This design was run with a modified .lib file in place of the original IHP SG13G2 PDK's. Gate delays, capacitances and power were changed (see the excerpt below), so these are not the results of the original IHP SG13G2. The PDK's .lef, .gds and wire RC files are unchanged.

## src/rtl/pipe_stage_register.sv

```systemverilog
// ---------------------------------------------------------------------------
// pipe_stage_register
//
// Generic elastic pipeline stage with a valid/ready handshake on both sides.
// It carries an opaque payload (no reset) and a control field that is reset
// and masked to CTRL_RST whenever the stage presents no valid entry.
//
// Build option:
//   PIPE_SKID_EN  defined   -> two entries (main + skid). ready_o comes
//                              straight from a flop, so backpressure never
//                              forms a combinational path upstream.
//                 undefined -> single entry. ready_o = !valid_o || ready_i,
//                              which is combinational from ready_i.
//
// Ports:
//   clk          in   clock, rising edge
//   reset_n      in   asynchronous active-low reset
//   valid_i      in   upstream entry present
//   ready_o      out  stage accepts an entry this cycle
//   data_i       in   [DATA_W] upstream payload
//   ctrl_i       in   [CTRL_W] upstream control field
//   flush_i      in   drop every held entry and the current input
//   valid_o      out  head entry present
//   ready_i      in   downstream accepts this cycle
//   data_o       out  [DATA_W] head payload (holds last value when empty)
//   ctrl_o       out  [CTRL_W] head control, CTRL_RST when valid_o = 0
//   occupancy_o  out  [2] number of held entries
// ---------------------------------------------------------------------------
module pipe_stage_register #(
  parameter int                 DATA_W   = 32,
  parameter int                 CTRL_W   = 8,
  parameter logic [CTRL_W-1:0]  CTRL_RST = '0
) (
  input  logic              clk,
  input  logic              reset_n,
  input  logic              valid_i,
  output logic              ready_o,
  input  logic [DATA_W-1:0] data_i,
  input  logic [CTRL_W-1:0] ctrl_i,
  input  logic              flush_i,
  output logic              valid_o,
  input  logic              ready_i,
  output logic [DATA_W-1:0] data_o,
  output logic [CTRL_W-1:0] ctrl_o,
  output logic [1:0]        occupancy_o
);

  // Occupancy doubles as the state encoding.
  typedef enum logic [1:0] {
    ST_EMPTY = 2'd0,
    ST_BUSY  = 2'd1,
    ST_FULL  = 2'd2
  } state_e;

  state_e state_q, state_d;

  logic accept;
  logic emit;
  logic ld_main_in;   // main <- input

  logic [DATA_W-1:0] main_data_q;
  logic [CTRL_W-1:0] main_ctrl_q;

`ifdef PIPE_SKID_EN
  logic              ld_main_skid; // main <- skid (drain from FULL)
  logic              ld_skid;      // skid <- input
  logic              ready_q, ready_d;
  logic [DATA_W-1:0] skid_data_q;
  logic [CTRL_W-1:0] skid_ctrl_q;
`endif

  assign accept = valid_i && ready_o;
  assign emit   = valid_o && ready_i;

  // -------------------------------------------------------------------------
  // State register
  // -------------------------------------------------------------------------
  always_ff @(posedge clk or negedge reset_n) begin
    if (!reset_n) begin
      state_q <= ST_EMPTY;
    end else begin
      state_q <= state_d;
    end
  end

  // -------------------------------------------------------------------------
  // Next-state and load-enable logic. Flush wins over everything: the state
  // empties and no register loads, so a same-cycle input is dropped.
  // -------------------------------------------------------------------------
  always_comb begin
    state_d    = state_q;
    ld_main_in = 1'b0;
`ifdef PIPE_SKID_EN
    ld_main_skid = 1'b0;
    ld_skid      = 1'b0;
`endif
    if (flush_i) begin
      state_d = ST_EMPTY;
    end else begin
      case (state_q)
        ST_EMPTY: begin
          if (accept) begin
            ld_main_in = 1'b1;
            state_d    = ST_BUSY;
          end
        end
        ST_BUSY: begin
`ifdef PIPE_SKID_EN
          if (accept && emit) begin
            ld_main_in = 1'b1;
          end else if (accept) begin
            // Head is stalled; park the newcomer behind it.
            ld_skid = 1'b1;
            state_d = ST_FULL;
          end else if (emit) begin
            state_d = ST_EMPTY;
          end
`else
          // With a single entry an accept while busy implies an emit.
          if (accept) begin
            ld_main_in = 1'b1;
          end else if (emit) begin
            state_d = ST_EMPTY;
          end
`endif
        end
`ifdef PIPE_SKID_EN
        ST_FULL: begin
          // ready_o is low here, so only the drain can happen.
          if (emit) begin
            ld_main_skid = 1'b1;
            state_d      = ST_BUSY;
          end
        end
`endif
        default: state_d = ST_EMPTY;
      endcase
    end
  end

  // -------------------------------------------------------------------------
  // Output logic
  // -------------------------------------------------------------------------
  always_comb begin
    valid_o     = (state_q != ST_EMPTY);
    ctrl_o      = valid_o ? main_ctrl_q : CTRL_RST;
    data_o      = main_data_q;
    occupancy_o = state_q;
`ifdef PIPE_SKID_EN
    ready_o     = ready_q;
`else
    ready_o     = !valid_o || ready_i;
`endif
  end

`ifdef PIPE_SKID_EN
  // ready is precomputed from the next state so it leaves a flop directly.
  assign ready_d = (state_d != ST_FULL);

  always_ff @(posedge clk or negedge reset_n) begin
    if (!reset_n) begin
      ready_q <= 1'b1;
    end else begin
      ready_q <= ready_d;
    end
  end
`endif

  // -------------------------------------------------------------------------
  // Control field: reset so a stale write-enable can never leak after reset.
  // -------------------------------------------------------------------------
  always_ff @(posedge clk or negedge reset_n) begin
    if (!reset_n) begin
      main_ctrl_q <= CTRL_RST;
    end else if (ld_main_in) begin
      main_ctrl_q <= ctrl_i;
`ifdef PIPE_SKID_EN
    end else if (ld_main_skid) begin
      main_ctrl_q <= skid_ctrl_q;
`endif
    end
  end

`ifdef PIPE_SKID_EN
  always_ff @(posedge clk or negedge reset_n) begin
    if (!reset_n) begin
      skid_ctrl_q <= CTRL_RST;
    end else if (ld_skid) begin
      skid_ctrl_q <= ctrl_i;
    end
  end
`endif

  // -------------------------------------------------------------------------
  // Payload: no reset, loads only on accept or skid transfer.
  // -------------------------------------------------------------------------
  always_ff @(posedge clk) begin
    if (ld_main_in) begin
      main_data_q <= data_i;
`ifdef PIPE_SKID_EN
    end else if (ld_main_skid) begin
      main_data_q <= skid_data_q;
`endif
    end
  end

`ifdef PIPE_SKID_EN
  always_ff @(posedge clk) begin
    if (ld_skid) begin
      skid_data_q <= data_i;
    end
  end
`endif

endmodule

```

## config.mk

```make
export PLATFORM = ihp-sg13g2
export DESIGN_NAME = pipe_stage_register
export DESIGN_NICKNAME = d
export VERILOG_FILES = /design/src/rtl/pipe_stage_register.sv
export SDC_FILE = /design/constraint.sdc
export NUM_CORES = 1
export LEC_CHECK = 0
export ABC_AREA = 1
export BUFFER_PORTS_ARGS = -buffer_cell sg13g2_buf_2
export CAP_MARGIN = 10
export CORE_UTILIZATION = 48
export CTS_CLUSTER_DIAMETER = 80
export DETAILED_ROUTE_END_ITERATION = 10
export LIB_FILES = /design/modified/sg13g2_stdcell_typ_1p20V_25C.lib
export PLACE_DENSITY = 0.82
export SLEW_MARGIN = 30
export SYNTH_ARGS = -nofsm -noshare
export SYNTH_HDL_FRONTEND = slang
export SYNTH_SLANG_ARGS = --single-unit
```

## constraint.sdc

```tcl
create_clock -name clk -period 0.8 [get_ports clk]
set_input_delay 0.12 -clock clk [delete_from_list [all_inputs] [get_ports clk]]
set_output_delay 0.12 -clock clk [all_outputs]
set_load 0.01 [all_outputs]
```

## ihp-sg13g2_excerpts/config.mk

```make
# From ihp-sg13g2/config.mk (excerpt)
# The design's config.mk overrides what is set with ?=.
export DONT_USE_CELLS += \
sg13g2_lgcp_1 \
sg13g2_sighold \
sg13g2_slgcp_1 \
sg13g2_dfrbp_2
export CORE_MARGIN ?= 17.5
export PLACE_DENSITY ?= 0.65
export MIN_ROUTING_LAYER    ?= Metal2
export MAX_ROUTING_LAYER    ?= Metal5
```

## ihp-sg13g2_excerpts/tech.lef

```lef
# From ihp-sg13g2/lef/sg13g2_tech.lef (excerpt)
LAYER Metal1
  TYPE ROUTING ;
  DIRECTION HORIZONTAL ;
  PITCH 0.42 ;
  WIDTH 0.16 ;
END Metal1
LAYER Metal2
  TYPE ROUTING ;
  DIRECTION VERTICAL ;
  PITCH 0.48 ;
  WIDTH 0.20 ;
END Metal2
LAYER Metal3
  TYPE ROUTING ;
  DIRECTION HORIZONTAL ;
  PITCH 0.42 ;
  WIDTH 0.20 ;
END Metal3
LAYER Metal4
  TYPE ROUTING ;
  DIRECTION VERTICAL ;
  PITCH 0.48 ;
  WIDTH 0.20 ;
END Metal4
LAYER Metal5
  TYPE ROUTING ;
  DIRECTION HORIZONTAL ;
  PITCH 0.42 ;
  WIDTH 0.20 ;
END Metal5
# From ihp-sg13g2/lef/sg13g2_stdcell.lef (excerpt)
SITE CoreSite
  CLASS CORE ;
  SIZE 0.48 BY 3.78 ;
END CoreSite
```

## ihp-sg13g2_excerpts/setRC.tcl

```tcl
# From ihp-sg13g2/setRC.tcl (excerpt)
# kohm/um and pF/um, for estimates until the routed wires are extracted.
set_layer_rc -layer Metal2 -resistance 2.53519E-03 -capacitance 1.69121E-04
set_layer_rc -layer Metal3 -resistance 1.54329E-03 -capacitance 1.82832E-04
set_layer_rc -layer Metal4 -resistance 6.31424E-04 -capacitance 1.66454E-04
set_layer_rc -layer Metal5 -resistance 6.84051E-04 -capacitance 8.57431E-05
set_wire_rc -signal -resistance 2.07259E-03 -capacitance 1.73072E-04
set_wire_rc -clock -resistance 2.48603E-03 -capacitance 1.44812E-04
```

## ihp-sg13g2_excerpts/modified/cells.lib

```liberty
/* modified .lib: these are not the original PDK's values */
/* An excerpt, not the whole library; the values are the modified ones that the flow read. It holds,
   for a selection of cell families, the type with the most instances after synthesis of run 1. It
   also covers part of the worst setup path after synthesis of run 1. Delay tables are given for
   some arcs of that path, cut to the rows and columns near its slews and loads. The other tables
   are samples, cut to their first index points. Other cells, attributes and tables are omitted. */
/* /design/modified/sg13g2_stdcell_typ_1p20V_25C.lib (modified) */
library (sg13g2_stdcell_typ_1p20V_25C) {
  delay_model : table_lookup;
  capacitive_load_unit (1,pf);
  leakage_power_unit : "1pW";
  time_unit : "1ns";
  voltage_unit : "1V";
  nom_voltage : 1.2;
  power_lut_template (POWER_7x7ds1) {
    variable_1 : input_transition_time;
    variable_2 : total_output_net_capacitance;
  }
  lu_table_template (TIMING_DELAY_7x7ds1) {
    variable_1 : input_net_transition;
    variable_2 : total_output_net_capacitance;
  }
  power_lut_template (passive_POWER_7x1ds1) {
    variable_1 : input_transition_time;
  }
  cell (sg13g2_buf_1) {
    area : 7.2576;
    cell_leakage_power : 102.595;
    pin (X) {
      direction : "output";
      function : "A";
      internal_power () {
        related_pin : "A";
        rise_power (POWER_7x7ds1) {
          index_1 ("0.0186, 0.0966, 0.174");
          index_2 ("0.001, 0.0234");
          values ( \
            "0.00634301, 0.00679811", \
            "0.00604179, 0.00641481", \
            "0.00608395, 0.0063576" \
          );
        }
      }
    }
    pin (A) {
      direction : "input";
      capacitance : 0.00172018;
      rise_capacitance : 0.00174247;
      fall_capacitance : 0.00169788;
    }
  }
  cell (sg13g2_buf_4) {
    area : 14.5152;
    pin (X) {
      direction : "output";
      function : "A";
      timing () {
        related_pin : "A";
        timing_sense : positive_unate;
        timing_type : combinational;
        cell_fall (TIMING_DELAY_7x7ds1) {
          index_1 ("0.0186, 0.0966, 0.174");
          index_2 ("0.001, 0.0936");
          values ( \
            "0.0393401, 0.079787", \
            "0.0629024, 0.103985", \
            "0.0784507, 0.120847" \
          );
        }
      }
    }
    pin (A) {
      direction : "input";
      capacitance : 0.00281363;
      rise_capacitance : 0.00293299;
      fall_capacitance : 0.00269428;
    }
  }
  cell (sg13g2_dfrbpq_1) {
    area : 48.9888;
    cell_leakage_power : 510.516;
    pin (Q) {
      direction : "output";
      function : "IQ";
      timing () {
        related_pin : "CLK";
        timing_sense : non_unate;
        timing_type : rising_edge;
        cell_fall (TIMING_DELAY_7x7ds1) {
          index_1 ("0.0186, 0.0966");
          index_2 ("0.001, 0.0234");
          values ( \
            "0.0802282, 0.108741", \
            "0.0997849, 0.128364" \
          );
        }
      }
    }
    pin (CLK) {
      direction : "input";
      capacitance : 0.00249271;
      rise_capacitance : 0.00267242;
      fall_capacitance : 0.00228306;
      internal_power () {
        rise_power (passive_POWER_7x1ds1) {
          index_1 ("0.0186, 0.0966, 0.174");
          values ( \
            "0.012041, 0.0116199, 0.0116487" \
          );
        }
      }
    }
    pin (D) {
      direction : "input";
      capacitance : 0.00127766;
      rise_capacitance : 0.00126858;
      fall_capacitance : 0.00128675;
    }
    pin (RESET_B) {
      direction : "input";
      capacitance : 0.00457799;
      rise_capacitance : 0.00458693;
      fall_capacitance : 0.00457054;
    }
    ff (IQ,IQN) {
      clear : "RESET_B'";
      clocked_on : "CLK";
      next_state : "D";
    }
  }
  cell (sg13g2_inv_1) {
    area : 5.4432;
    cell_leakage_power : 35.2818;
    pin (Y) {
      direction : "output";
      function : "!(A)";
      timing () {
        related_pin : "A";
        timing_sense : negative_unate;
        timing_type : combinational;
        cell_rise (TIMING_DELAY_7x7ds1) {
          index_1 ("0.0186, 0.0966, 0.174");
          index_2 ("0.001, 0.0234");
          values ( \
            "0.0106936, 0.0441464", \
            "0.0207134, 0.0662371", \
            "0.0257188, 0.0837356" \
          );
        }
      }
    }
    pin (A) {
      direction : "input";
      capacitance : 0.00252336;
      rise_capacitance : 0.0025689;
      fall_capacitance : 0.00247782;
    }
  }
  cell (sg13g2_nand2_1) {
    area : 7.2576;
    cell_leakage_power : 59.3093;
    pin (Y) {
      direction : "output";
      function : "!(A*B)";
      timing () {
        related_pin : "B";
        timing_sense : negative_unate;
        timing_type : combinational;
        cell_rise (TIMING_DELAY_7x7ds1) {
          index_1 ("0.0186, 0.0966");
          index_2 ("0.001, 0.0234");
          values ( \
            "0.0153579, 0.0523375", \
            "0.0302972, 0.0774143" \
          );
        }
      }
      internal_power () {
        related_pin : "B";
        rise_power (POWER_7x7ds1) {
          index_1 ("0.0186, 0.0966, 0.174");
          index_2 ("0.001, 0.0234, 0.039");
          values ( \
            "0.00222505, 0.00239335, 0.00236519", \
            "0.00205104, 0.00223807, 0.002244", \
            "0.00218375, 0.00216773, 0.00221006" \
          );
        }
      }
    }
    pin (A) {
      direction : "input";
      capacitance : 0.00337654;
      rise_capacitance : 0.00342534;
      fall_capacitance : 0.00332774;
    }
    pin (B) {
      direction : "input";
      capacitance : 0.0034844;
      rise_capacitance : 0.00362236;
      fall_capacitance : 0.00334643;
    }
  }
  cell (sg13g2_nand2_2) {
    area : 10.8864;
    pin (Y) {
      direction : "output";
      function : "!(A*B)";
      timing () {
        related_pin : "B";
        timing_sense : negative_unate;
        timing_type : combinational;
        cell_rise (TIMING_DELAY_7x7ds1) {
          index_1 ("0.0186, 0.0966, 0.174");
          index_2 ("0.001, 0.0468");
          values ( \
            "0.0142754, 0.0523883", \
            "0.0282882, 0.0774323", \
            "0.0354957, 0.0974667" \
          );
        }
      }
    }
    pin (A) {
      direction : "input";
      capacitance : 0.0065422;
      rise_capacitance : 0.00665054;
      fall_capacitance : 0.00643387;
    }
    pin (B) {
      direction : "input";
      capacitance : 0.00668436;
      rise_capacitance : 0.0069642;
      fall_capacitance : 0.00640452;
    }
  }
  cell (sg13g2_nor2_2) {
    area : 10.8864;
    cell_leakage_power : 164.202;
    pin (Y) {
      direction : "output";
      function : "!(A+B)";
      timing () {
        related_pin : "A";
        timing_sense : negative_unate;
        timing_type : combinational;
        cell_rise (TIMING_DELAY_7x7ds1) {
          index_1 ("0.0186, 0.0966, 0.174");
          index_2 ("0.001, 0.0234");
          values ( \
            "0.0319096, 0.0860244", \
            "0.0508098, 0.110887", \
            "0.0604182, 0.130191" \
          );
        }
      }
    }
    pin (A) {
      direction : "input";
      capacitance : 0.00464266;
      rise_capacitance : 0.00460608;
      fall_capacitance : 0.00467923;
    }
    pin (B) {
      direction : "input";
      capacitance : 0.00448346;
      rise_capacitance : 0.0046009;
      fall_capacitance : 0.00436601;
    }
  }
  cell (sg13g2_o21ai_1) {
    area : 9.072;
    cell_leakage_power : 69.652;
    pin (Y) {
      direction : "output";
      function : "!((A1+A2)*B1)";
      timing () {
        related_pin : "A1";
        timing_sense : negative_unate;
        timing_type : combinational;
        cell_rise (TIMING_DELAY_7x7ds1) {
          index_1 ("0.0186, 0.0966, 0.174");
          index_2 ("0.001, 0.0234");
          values ( \
            "0.0561469, 0.187847", \
            "0.0800926, 0.215067", \
            "0.0956626, 0.238363" \
          );
        }
      }
    }
    pin (A1) {
      direction : "input";
      capacitance : 0.00310183;
      rise_capacitance : 0.00318705;
      fall_capacitance : 0.00301661;
    }
    pin (A2) {
      direction : "input";
      capacitance : 0.00307335;
      rise_capacitance : 0.00324534;
      fall_capacitance : 0.00290137;
    }
    pin (B1) {
      direction : "input";
      capacitance : 0.00295286;
      rise_capacitance : 0.00303565;
      fall_capacitance : 0.00287007;
    }
  }
  cell (sg13g2_tiehi) {
    area : 7.2576;
    cell_leakage_power : 42.9689;
    pin (L_HI) {
      direction : "output";
      function : "1";
    }
  }
}
```

(results with the modified .lib)
-- Word level (Yosys, flattened, before mapping)
Index checks and enable logic that the tools add are counted.
- output and inout bits: 44
- flip-flop bits (word level): 42
- logic and storage cells: 24
- eq/ne operators: 4
- mux-type cells: 9
- reductions and logical operators: 8
- operators with widths (operator ; number):
    $ne A3 B3 Y1 const B ; 3
    $mux W2 ; 4
    $mux W8 ; 1
    $pmux W2 S2 ; 1
    $mux W1 ; 3
    $reduce_and A3 Y1 ; 1
    $eq A2 B1 Y1 const B ; 1
    $logic_and A1 B1 Y1 ; 2
    $logic_not A2 Y1 ; 1
    $reduce_bool A2 Y1 ; 1
    $reduce_or A2 Y1 ; 1
    $logic_not A1 Y1 ; 1
    $logic_or A1 B1 Y1 ; 1

-- Depth between registers and ports, before layout
Gate-level depths: netlist of run 1.
- word-level depth: 7
- gate-level depth with buffers: 6

-- Least setup slack after synthesis of run 1
Ideal clock, no wire load.
- path type: flip-flop to flip-flop
- from: register state_q[0], in the netlist occupancy_o[0]
- to: register main_data_q[0], in the netlist data_o[0]
- clock period less this slack: 0.412 ns
- buffers on the path: 2
- setup slack: 0.388 ns
- stages on the path, launching flop included: 6
- setup time: 0.059 ns
- arrival: 0.353 ns
- cell sequence: dfrbpq_1 > buf_4 > nand2_2 > buf_1 > nand3_1 > nand2_1
- word-level cells in the longest chain between the ends: 7
- elaborated cells between the ends (all ways): 10
- classes of those cells: 1 x eq/ne; 3 x mux; 6 x reduce/logical
- RTL lines (item ; RTL line ; source):
    start: declaration ; 55 ; state_e state_q, state_d;
    start signal: assignment ; 82 ; state_q <= state_d;
    $reduce_bool A2 Y1 ; 145 ; valid_o = (state_q != ST_EMPTY);
    $logic_not A1 Y1 ; 152 ; ready_o = !valid_o || ready_i;
    $logic_or A1 B1 Y1 ; 152 ;
    $logic_and A1 B1 Y1 ; 72 ; assign accept = valid_i && ready_o;
    $mux W1 ; 102, 120 ;
    $mux W1 * ; -- ;
    $mux W1 * ; 97 ; if (flush_i) begin
    end signal: assignment ; 199 ; main_data_q <= data_i;
    end: declaration ; 61 ; logic [DATA_W-1:0] main_data_q;
Every way passes the cells marked *; elsewhere a longest branch is shown, timed or not.
A chain may end at the register's enable or synchronous reset.

-- Final worst setup path of run 1
- from: register state_q[0], in the netlist occupancy_o[0]
- to: output ready_o
- word-level cells in the longest chain between the ends: 3
- RTL lines (item ; RTL line ; source):
    $reduce_bool A2 Y1 ; 145 ;
    $logic_not A1 Y1 ; 152 ;
    $logic_or A1 B1 Y1 ; 152 ;
    end: declaration ; 37 ; output logic ready_o,
No other way between the ends.

-- Use of the excerpt's cells after synthesis of run 1
- cells by type (library cell ; number ; area (µm²)):
    nand2_1 ; 89 ; 645.9
    dfrbpq_1 ; 41 ; 2008.5
    inv_1 ; 11 ; 59.9
    buf_1 ; 9 ; 65.3
    buf_4 ; 1 ; 14.5
    nand2_2 ; 1 ; 10.9
    nor2_2 ; 1 ; 10.9
    o21ai_1 ; 1 ; 9.1
    tiehi ; 1 ; 7.3
    types not in the excerpt (3) ; 46 ; 415.5
    total ; 201 ; 3247.8

-- Slew, load and delay along the worst setup path after synthesis of run 1
Ideal clock, no wire load.
- path type: flip-flop to flip-flop
- launch clock arrival: 0.0000 ns
- arcs (library cell ; arc ; edges ; input transition (ns) ; fanout ; load capacitance (pF) ; arc delay (ns) ; arrival at the output (ns)):
    dfrbpq_1 ; CLK->Q ; rise->fall ; 0.0000 ; 3 ; 0.0144 ; 0.0926 ; 0.0926
    buf_4 ; A->X ; fall->fall ; 0.0275 ; 9 ; 0.0330 ; 0.0560 ; 0.1486
    nand2_2 ; B->Y ; fall->rise ; 0.0252 ; 7 ; 0.0181 ; 0.0300 ; 0.1787
    buf_1 ; A->X ; rise->rise ; 0.0295 ; 10 ; 0.0363 ; 0.0983 ; 0.2770
    nand3_1 ; C->Y ; rise->fall ; 0.0980 ; 1 ; 0.0034 ; 0.0568 ; 0.3338
    nand2_1 ; B->Y ; fall->rise ; 0.0377 ; 1 ; 0.0013 ; 0.0195 ; 0.3533
- arrival: 0.3533 ns
- required time: 0.7410 ns
- setup slack: 0.3877 ns

(results with the modified .lib)
==> flow_metrics.env, run 1 <==
export IMPL_status="complete, no violations"
export IMPL_vias=1550
export IMPL_antenna_cells=0
export IMPL_grt_ovfl_total=0
export IMPL_power_switching_w=0.000880
export IMPL_core_area_um2=6480
export IMPL_timing_final_ws_setup_ps=202
export IMPL_postCtsSetupRepairBufs=0
export IMPL_drive_gt1_share_pct=28.7
export IMPL_dp_slack_ps=194
export IMPL_p_comb_share_pct=12.9
export IMPL_cp_num_buf_inv=2
export IMPL_dr_pass1_iters=4
export IMPL_p_per_area_nw_per_um2=1150
export IMPL_path_clk_slew_ps=30
export IMPL_worst_r2r_setup_slack_ps=270
export IMPL_leakagePower_nw=118
export IMPL_synth_compound_area_share_pct=0.279
export IMPL_ys_ff_latch=41
export IMPL_period_minus_slack_ps=598
export IMPL_slew_violations=0
export IMPL_slowest_delay_ps=120
export IMPL_startpoint_type="register"
export IMPL_crit_required_ps=680
export IMPL_synth_cell_types=12
export IMPL_viasPerCell=4.53
export IMPL_die_h_um=117
export IMPL_drc_errors=0
export IMPL_setup_violations=0
export IMPL_cts_tree="done"
export IMPL_initial_core_util_pct=50.1
export IMPL_drtIter0Drc=54
export IMPL_grt_pass1_vias=1702
export IMPL_drv_fanout=0
export IMPL_io_buffers=87
export IMPL_syn_area_um2=3250
export IMPL_critPathArrivalTime_ps=480
export IMPL_crit_path_top_delay_cell="dfrbpq_1"
export IMPL_slew_headroom_pct=95.3
export IMPL_crit_reg2reg_launch="occupancy_o[0]"
export IMPL_track_usage_pct=7.60
export IMPL_crit_path_end_kind="primary output"
export IMPL_wl_per_cell_um=21.5
export IMPL_min_period_over_period_pct=74.7
export IMPL_fin_tns_setup_ps=0
export IMPL_yosysSeqAreaShare_pct=61.8
export IMPL_dieArea_um2=13700
export IMPL_synth_xor_area_share_pct=0
export IMPL_crit_chain="nand2_2 -> buf_1 -> buf_2"
export IMPL_crit_type="reg -> out"
export IMPL_nNetsFinal=382
export IMPL_clk_latency_ps=130
export IMPL_well_tap_count=0
export IMPL_crit_fanout=8
export IMPL_place_gp_congestion=0.546
export IMPL_tightest_slew_ps=118
export IMPL_ys_warn_count=1
export IMPL_synthMuxAreaShare_pct=0
export IMPL_hold_buffers=0
export IMPL_hpwlAfterDp_um=6070
export IMPL_seqPwrFrac_pct=68.7
export IMPL_cts_buffers=9
export IMPL_rsz0062_at_grt="false"
export IMPL_yosys_area_share_simple_pct=31.7
export IMPL_grt_antenna_before_repair=0
export IMPL_htreeDepth=3
export IMPL_max_cap_violations=0
export IMPL_synthToLayoutAreaGrowth_pct=37.5
export IMPL_min_path_type="in -> async"
export IMPL_grt_first_pass_wirelength_um=11200
export IMPL_cts_sink_count=41
export IMPL_worst_path_dominant_cell_family="buffers and inverters"
export IMPL_clkPwrFrac_pct=18.4
export IMPL_n_fill_cell=354
export IMPL_swShare_pct=17.2
export IMPL_fmax_mhz=1670
export IMPL_postLayoutCoreUtil_pct=68.9
export IMPL_row_count=21
export IMPL_routed_wl_um=7340
export IMPL_syn_inst=201
export IMPL_skew_ps=2.96
export IMPL_top_level_ports=89
export IMPL_clockBufferDepth=2
export IMPL_ant_nets=0
export IMPL_die_x_um=117
export IMPL_startpoint="occupancy_o[0]"
export IMPL_post_cts_resized=0
export IMPL_root_buffer="buf_4"
export IMPL_hold_viol=0
export IMPL_vdd_ir_drop_max_mv=13.6
export IMPL_intPower_w=0.00424
export IMPL_grt_max_degree=9
export IMPL_syn_avg_cell_area_um2=16.2
export IMPL_synth_comb_area_leader="simple AND/OR/NAND/NOR gates"
==> cells in the mapped netlist <==
cell type / number / area, um2
buf_1: 9 / 65.3
buf_2: 5 / 45.4
buf_4: 1 / 14.5
dfrbpq_1: 41 / 2010
inv_1: 11 / 59.9
nand2_1: 89 / 646
nand2_2: 1 / 10.9
nand3_1: 40 / 363
nor2_2: 1 / 10.9
o21ai_1: 1 / 9.07
tiehi: 1 / 7.26
tielo: 1 / 7.26
==> cell families (layout without fill, tap and decap cells) <==
kind of cell           count (synthesis)  after routing
other                                  2             33
DFF                                   41             41
buffers and inverters                 26            136
and+or+nand+nor                      131            131
AOI/OAI and AO/OA                      1              1
==> metal layers <==
metal	GRT usage (%)	up-vias	wire (um)
Metal2	20.9	644	4310
Metal5	0	-	0
Metal3	10.9	4	3010
Metal4	0	0	16
Metal1	-	902	-
==> power groups by stage <==
stage	clock network [W]	logic, W	registers [W]
after floorplan	0	0.000259	0.00357
after global placement	0	0.000657	0.00353
after detailed placement	0	0.000674	0.00354
after CTS	0.000958	0.000675	0.00352
after global routing	0.00105	0.000741	0.00354
final	0.000940	0.000663	0.00352
==> cells in the final DEF, fill, tap and decap left out <==
master and n:
buf_1 22, buf_2 87, buf_4 9, dfrbpq_1 41, inv_1 18, nand2_1 89
nand2_2 1, nand3_1 40, nor2_2 1, o21ai_1 1, tiehi 32, tielo 1
==> metrics by stage <==
| stage | hold slack, ps | cells | power [W] | area (um2) |
|---|---|---|---|---|
| 2_1_floorplan | 138 | 232 | 0.00383 | 3470 |
| 3_3_place_gp | 141 | 326 | 0.00419 | 4300 |
| 3_5_place_dp | 143 | 326 | 0.00422 | 4300 |
| 4_1_cts | 77.7 | 342 | 0.00516 | 4470 |
| 5_1_grt | 67.2 | 342 | 0.00533 | 4470 |
| 6_report | 82.2 | 342 | 0.00512 | 4470 |
==> state kept, by name, summed over array words and instances, names as in the netlist <==
signal,cells
occupancy_o,1
main_ctrl_q,8
data_o,32
==> worst paths after layout <==
path,endpoint,depth (start not counted)
max,ready_o,3
min,main_ctrl_q[3],1
max reg2reg,data_o[30],5
min reg2reg,data_o[14],2
max in group asynchronous,occupancy_o[0],2
min in group clk,data_o[14],3
==> cell type report <==
| type | count | area (um2) | area share (%) |
|---|---|---|---|
| Sequential cell | 41 | 2010 | 45.0 |
| Timing Repair Buffer | 109 | 949 | 21.3 |
| Inverter | 11 | 59.9 | 1.34 |
| Clock buffer | 9 | 131 | 2.93 |
| Multi-Input combinational cell | 132 | 1040 | 23.3 |
| Clock inverter | 7 | 38.1 | 0.853 |
| Tie cell | 33 | 240 | 5.36 |
Power figures use the tool's default switching activity.
==> run 2, diff against run 1 <==
Settings changed: ABC_AREA 1 to 0, CORE_UTILIZATION 48 to 47, PLACE_DENSITY 0.82 to 0.81.
(results with the modified .lib)
==> run 2 against run 1 <==
- sequential cell count unchanged
- core utilization shrank 4.4 points
- critical path depth stayed put
- first-iteration DRC count decreased by 41%
- maximum frequency is 9.9% higher
- register-to-register slack about the same
- largest power group unchanged
- die area fell by 0.94%
- power grew 2.0%
- highest routed layer unchanged
- via count shrank 32%
- sequential power increased by 1%
- clock power shrank 3.4%
- combinational power grew 15%
==> flow_metrics.env, run 2 <==
export IMPL_tightest_slew_ps=147
export IMPL_n_fill_cell=339
export IMPL_startpoint_type="register"
export IMPL_grt_pass1_vias=1262
export IMPL_place_gp_congestion=0.569
export IMPL_syn_inst=104
export IMPL_ant_nets=0
export IMPL_row_count=21
export IMPL_skew_ps=2.06
export IMPL_vdd_ir_drop_max_mv=6.51
export IMPL_crit_type="reg -> out"
export IMPL_top_level_ports=89
export IMPL_dp_slack_ps=149
export IMPL_postCtsSetupRepairBufs=0
export IMPL_min_path_type="in -> reg"
export IMPL_min_period_over_period_pct=68.0
export IMPL_wl_metal3_um=2380
export IMPL_nNetsFinal=283
export IMPL_hold_viol=0
export IMPL_crit_path_end_kind="primary output"
export IMPL_grt_max_degree=9
export IMPL_viasPerCell=4.33
export IMPL_yosysTopAreaCell="dfrbpq_1"
export IMPL_metal4_length_um=1
export IMPL_ff_latch_area_um2=2010
export IMPL_dr_pass1_iters=3
export IMPL_multi_input_area_um2=844
export IMPL_routed_wl_um=5880
export IMPL_cts_buffers=9
export IMPL_cts_sink_count=41
export IMPL_slew_headroom_pct=94.1
export IMPL_final_common_cell="buf_2"
export IMPL_synth_cell_types=12
export IMPL_max_cap_violations=0
export IMPL_initial_core_util_pct=48.7
export IMPL_drtIter0Drc=32
export IMPL_grt_ovfl_total=0
export IMPL_track_usage_pct=6.27
export IMPL_layout_common_cells="90 x buf_2, 41 x dfrbpq_1, 40 x mux2_1"
export IMPL_drive_gt1_share_pct=41.6
export IMPL_hold_buffers=0
export IMPL_rsz0062_at_grt="false"
export IMPL_timing_final_ws_setup_ps=256
export IMPL_whs_ps=72.5
export IMPL_cts_tree="done"
export IMPL_largest_reg_flops=32
export IMPL_syn_area_um2=3140
export IMPL_period_minus_slack_ps=544
export IMPL_status="complete, no violations"
export IMPL_clockBufferDepth=2
export IMPL_synth_common_cells="41 x dfrbpq_1, 40 x mux2_1, 9 x and2_1"
export IMPL_path_clk_slew_ps=20
export IMPL_grt_first_pass_wirelength_um=8980
export IMPL_slew_violations=0
export IMPL_wl_per_cell_um=24.2
export IMPL_vias=1052
export IMPL_clk_latency_ps=130
export IMPL_critPathArrivalTime_ps=420
export IMPL_maxUsedRoutingLayer="Metal4"
export IMPL_p_per_area_nw_per_um2=1260
export IMPL_yosysSeqAreaShare_pct=64.0
export IMPL_ys_warn_count=1
export IMPL_stdcell_count=243
export IMPL_fin_tns_setup_ps=0
export IMPL_ys_flop_type="dfrbpq_1"
export IMPL_synth_area_leaders="dfrbpq_1 64%, mux2_1 23%, buf_16 7.2%"
export IMPL_drc_errors=0
export IMPL_well_tap_count=0
export IMPL_root_buffer="buf_4"
export IMPL_htreeDepth=3
export IMPL_leakagePower_nw=132
export IMPL_dieArea_um2=13600
export IMPL_antenna_cells=0
export IMPL_yosysMostFrequentCell="dfrbpq_1"
export IMPL_post_cts_resized=0
export IMPL_drv_fanout=0
export IMPL_die_x_um=117
export IMPL_fmax_mhz=1840
export IMPL_io_buffers=87
export IMPL_ys_ff_latch=41
export IMPL_setup_violations=0
export IMPL_synth_top_area_share_pct=64.0
export IMPL_syn_avg_cell_area_um2=30.2
export IMPL_synthToLayoutAreaGrowth_pct=32.4
export IMPL_crit_required_ps=680
export IMPL_grt_antenna_before_repair=0
export IMPL_dp_cells=227
export IMPL_core_area_um2=6440
export IMPL_wirelength_metal2_um=3500
export IMPL_crit_fanout=8
export IMPL_hpwlAfterDp_um=4960
export IMPL_die_h_um=117
[run 2: cell count changes after synthesis, moves of 5 or more]
cell	delta
buf_2	-5
mux2_1	+40
nand2_1	-89
buf_1	-7
buf_16	+5
nand3_1	-40
inv_1	-10
and2_1	+9
[run 2: final timing paths]
| path | start | to | slack [ps] | cells past startpoint |
|---|---|---|---|---|
| worst min-delay path | flush_i | occupancy_o[0] | 70 | 2 |
| max in group asynchronous | reset_n | main_ctrl_q[0] | 580 | 2 |
| min in group asynchronous | reset_n | main_ctrl_q[6] | 100 | 1 |
| worst min register to register | data_o[3] | data_o[3] | 170 | 1 |
| worst max-delay path | occupancy_o[0] | ctrl_o[6] | 260 | 3 |
| worst max register to register | occupancy_o[0] | data_o[0] | 270 | 5 |
[run 2: critical path, cell delays in order, from the launching register on]
cell and delay [ps]:
dfrbpq_1 100, buf_1 90, and2_1 60, buf_2 50
[run 2: kinds of logic (layout without fill, tap and decap cells)]
kind of cell / after synthesis / count (layout) / synth area share [%]
other cells: 2 / 33 / 0.463
compound gates: 1 / 1 / 0.289
mux: 40 / 40 / 23.1
simple gates: 11 / 11 / 3.47
flops: 41 / 41 / 64.0
buf+inv: 9 / 117 / 8.62
[run 2: power breakdown]
part,internal [W],switching (W),total [W]
combinational,0.000490,0.000269,0.000760
sequential,0.00345,0.000108,0.00356
clock,0.000495,0.000413,0.000908
[run 2: layout make-up]
class                      instances  area share (%)
inverter                           1           0.131
sequential                        41            48.3
multi-input combinational         52            20.3
tie                               33            5.76
timing repair buffer             100            21.4
clock buffer                       9            3.14
clock inverter                     7           0.917
[run 2: stage by stage]
stage	utilization, %	total power, W	instance area [um2]
2_1_floorplan	-	0.00401	3360
3_3_place_gp	61.9	0.00433	3990
3_5_place_dp	61.9	0.00435	3990
4_1_cts	64.5	0.00527	4150
5_1_grt	64.5	0.00543	4150
6_report	64.5	0.00522	4150
[run 2: metal layers]
metal | track usage [%] | vias up
Metal3 | 8.96 | 2
Metal2 | 17.3 | 427
Metal5 | 0 | -
Metal1 | - | 623
Metal4 | 0 | 0
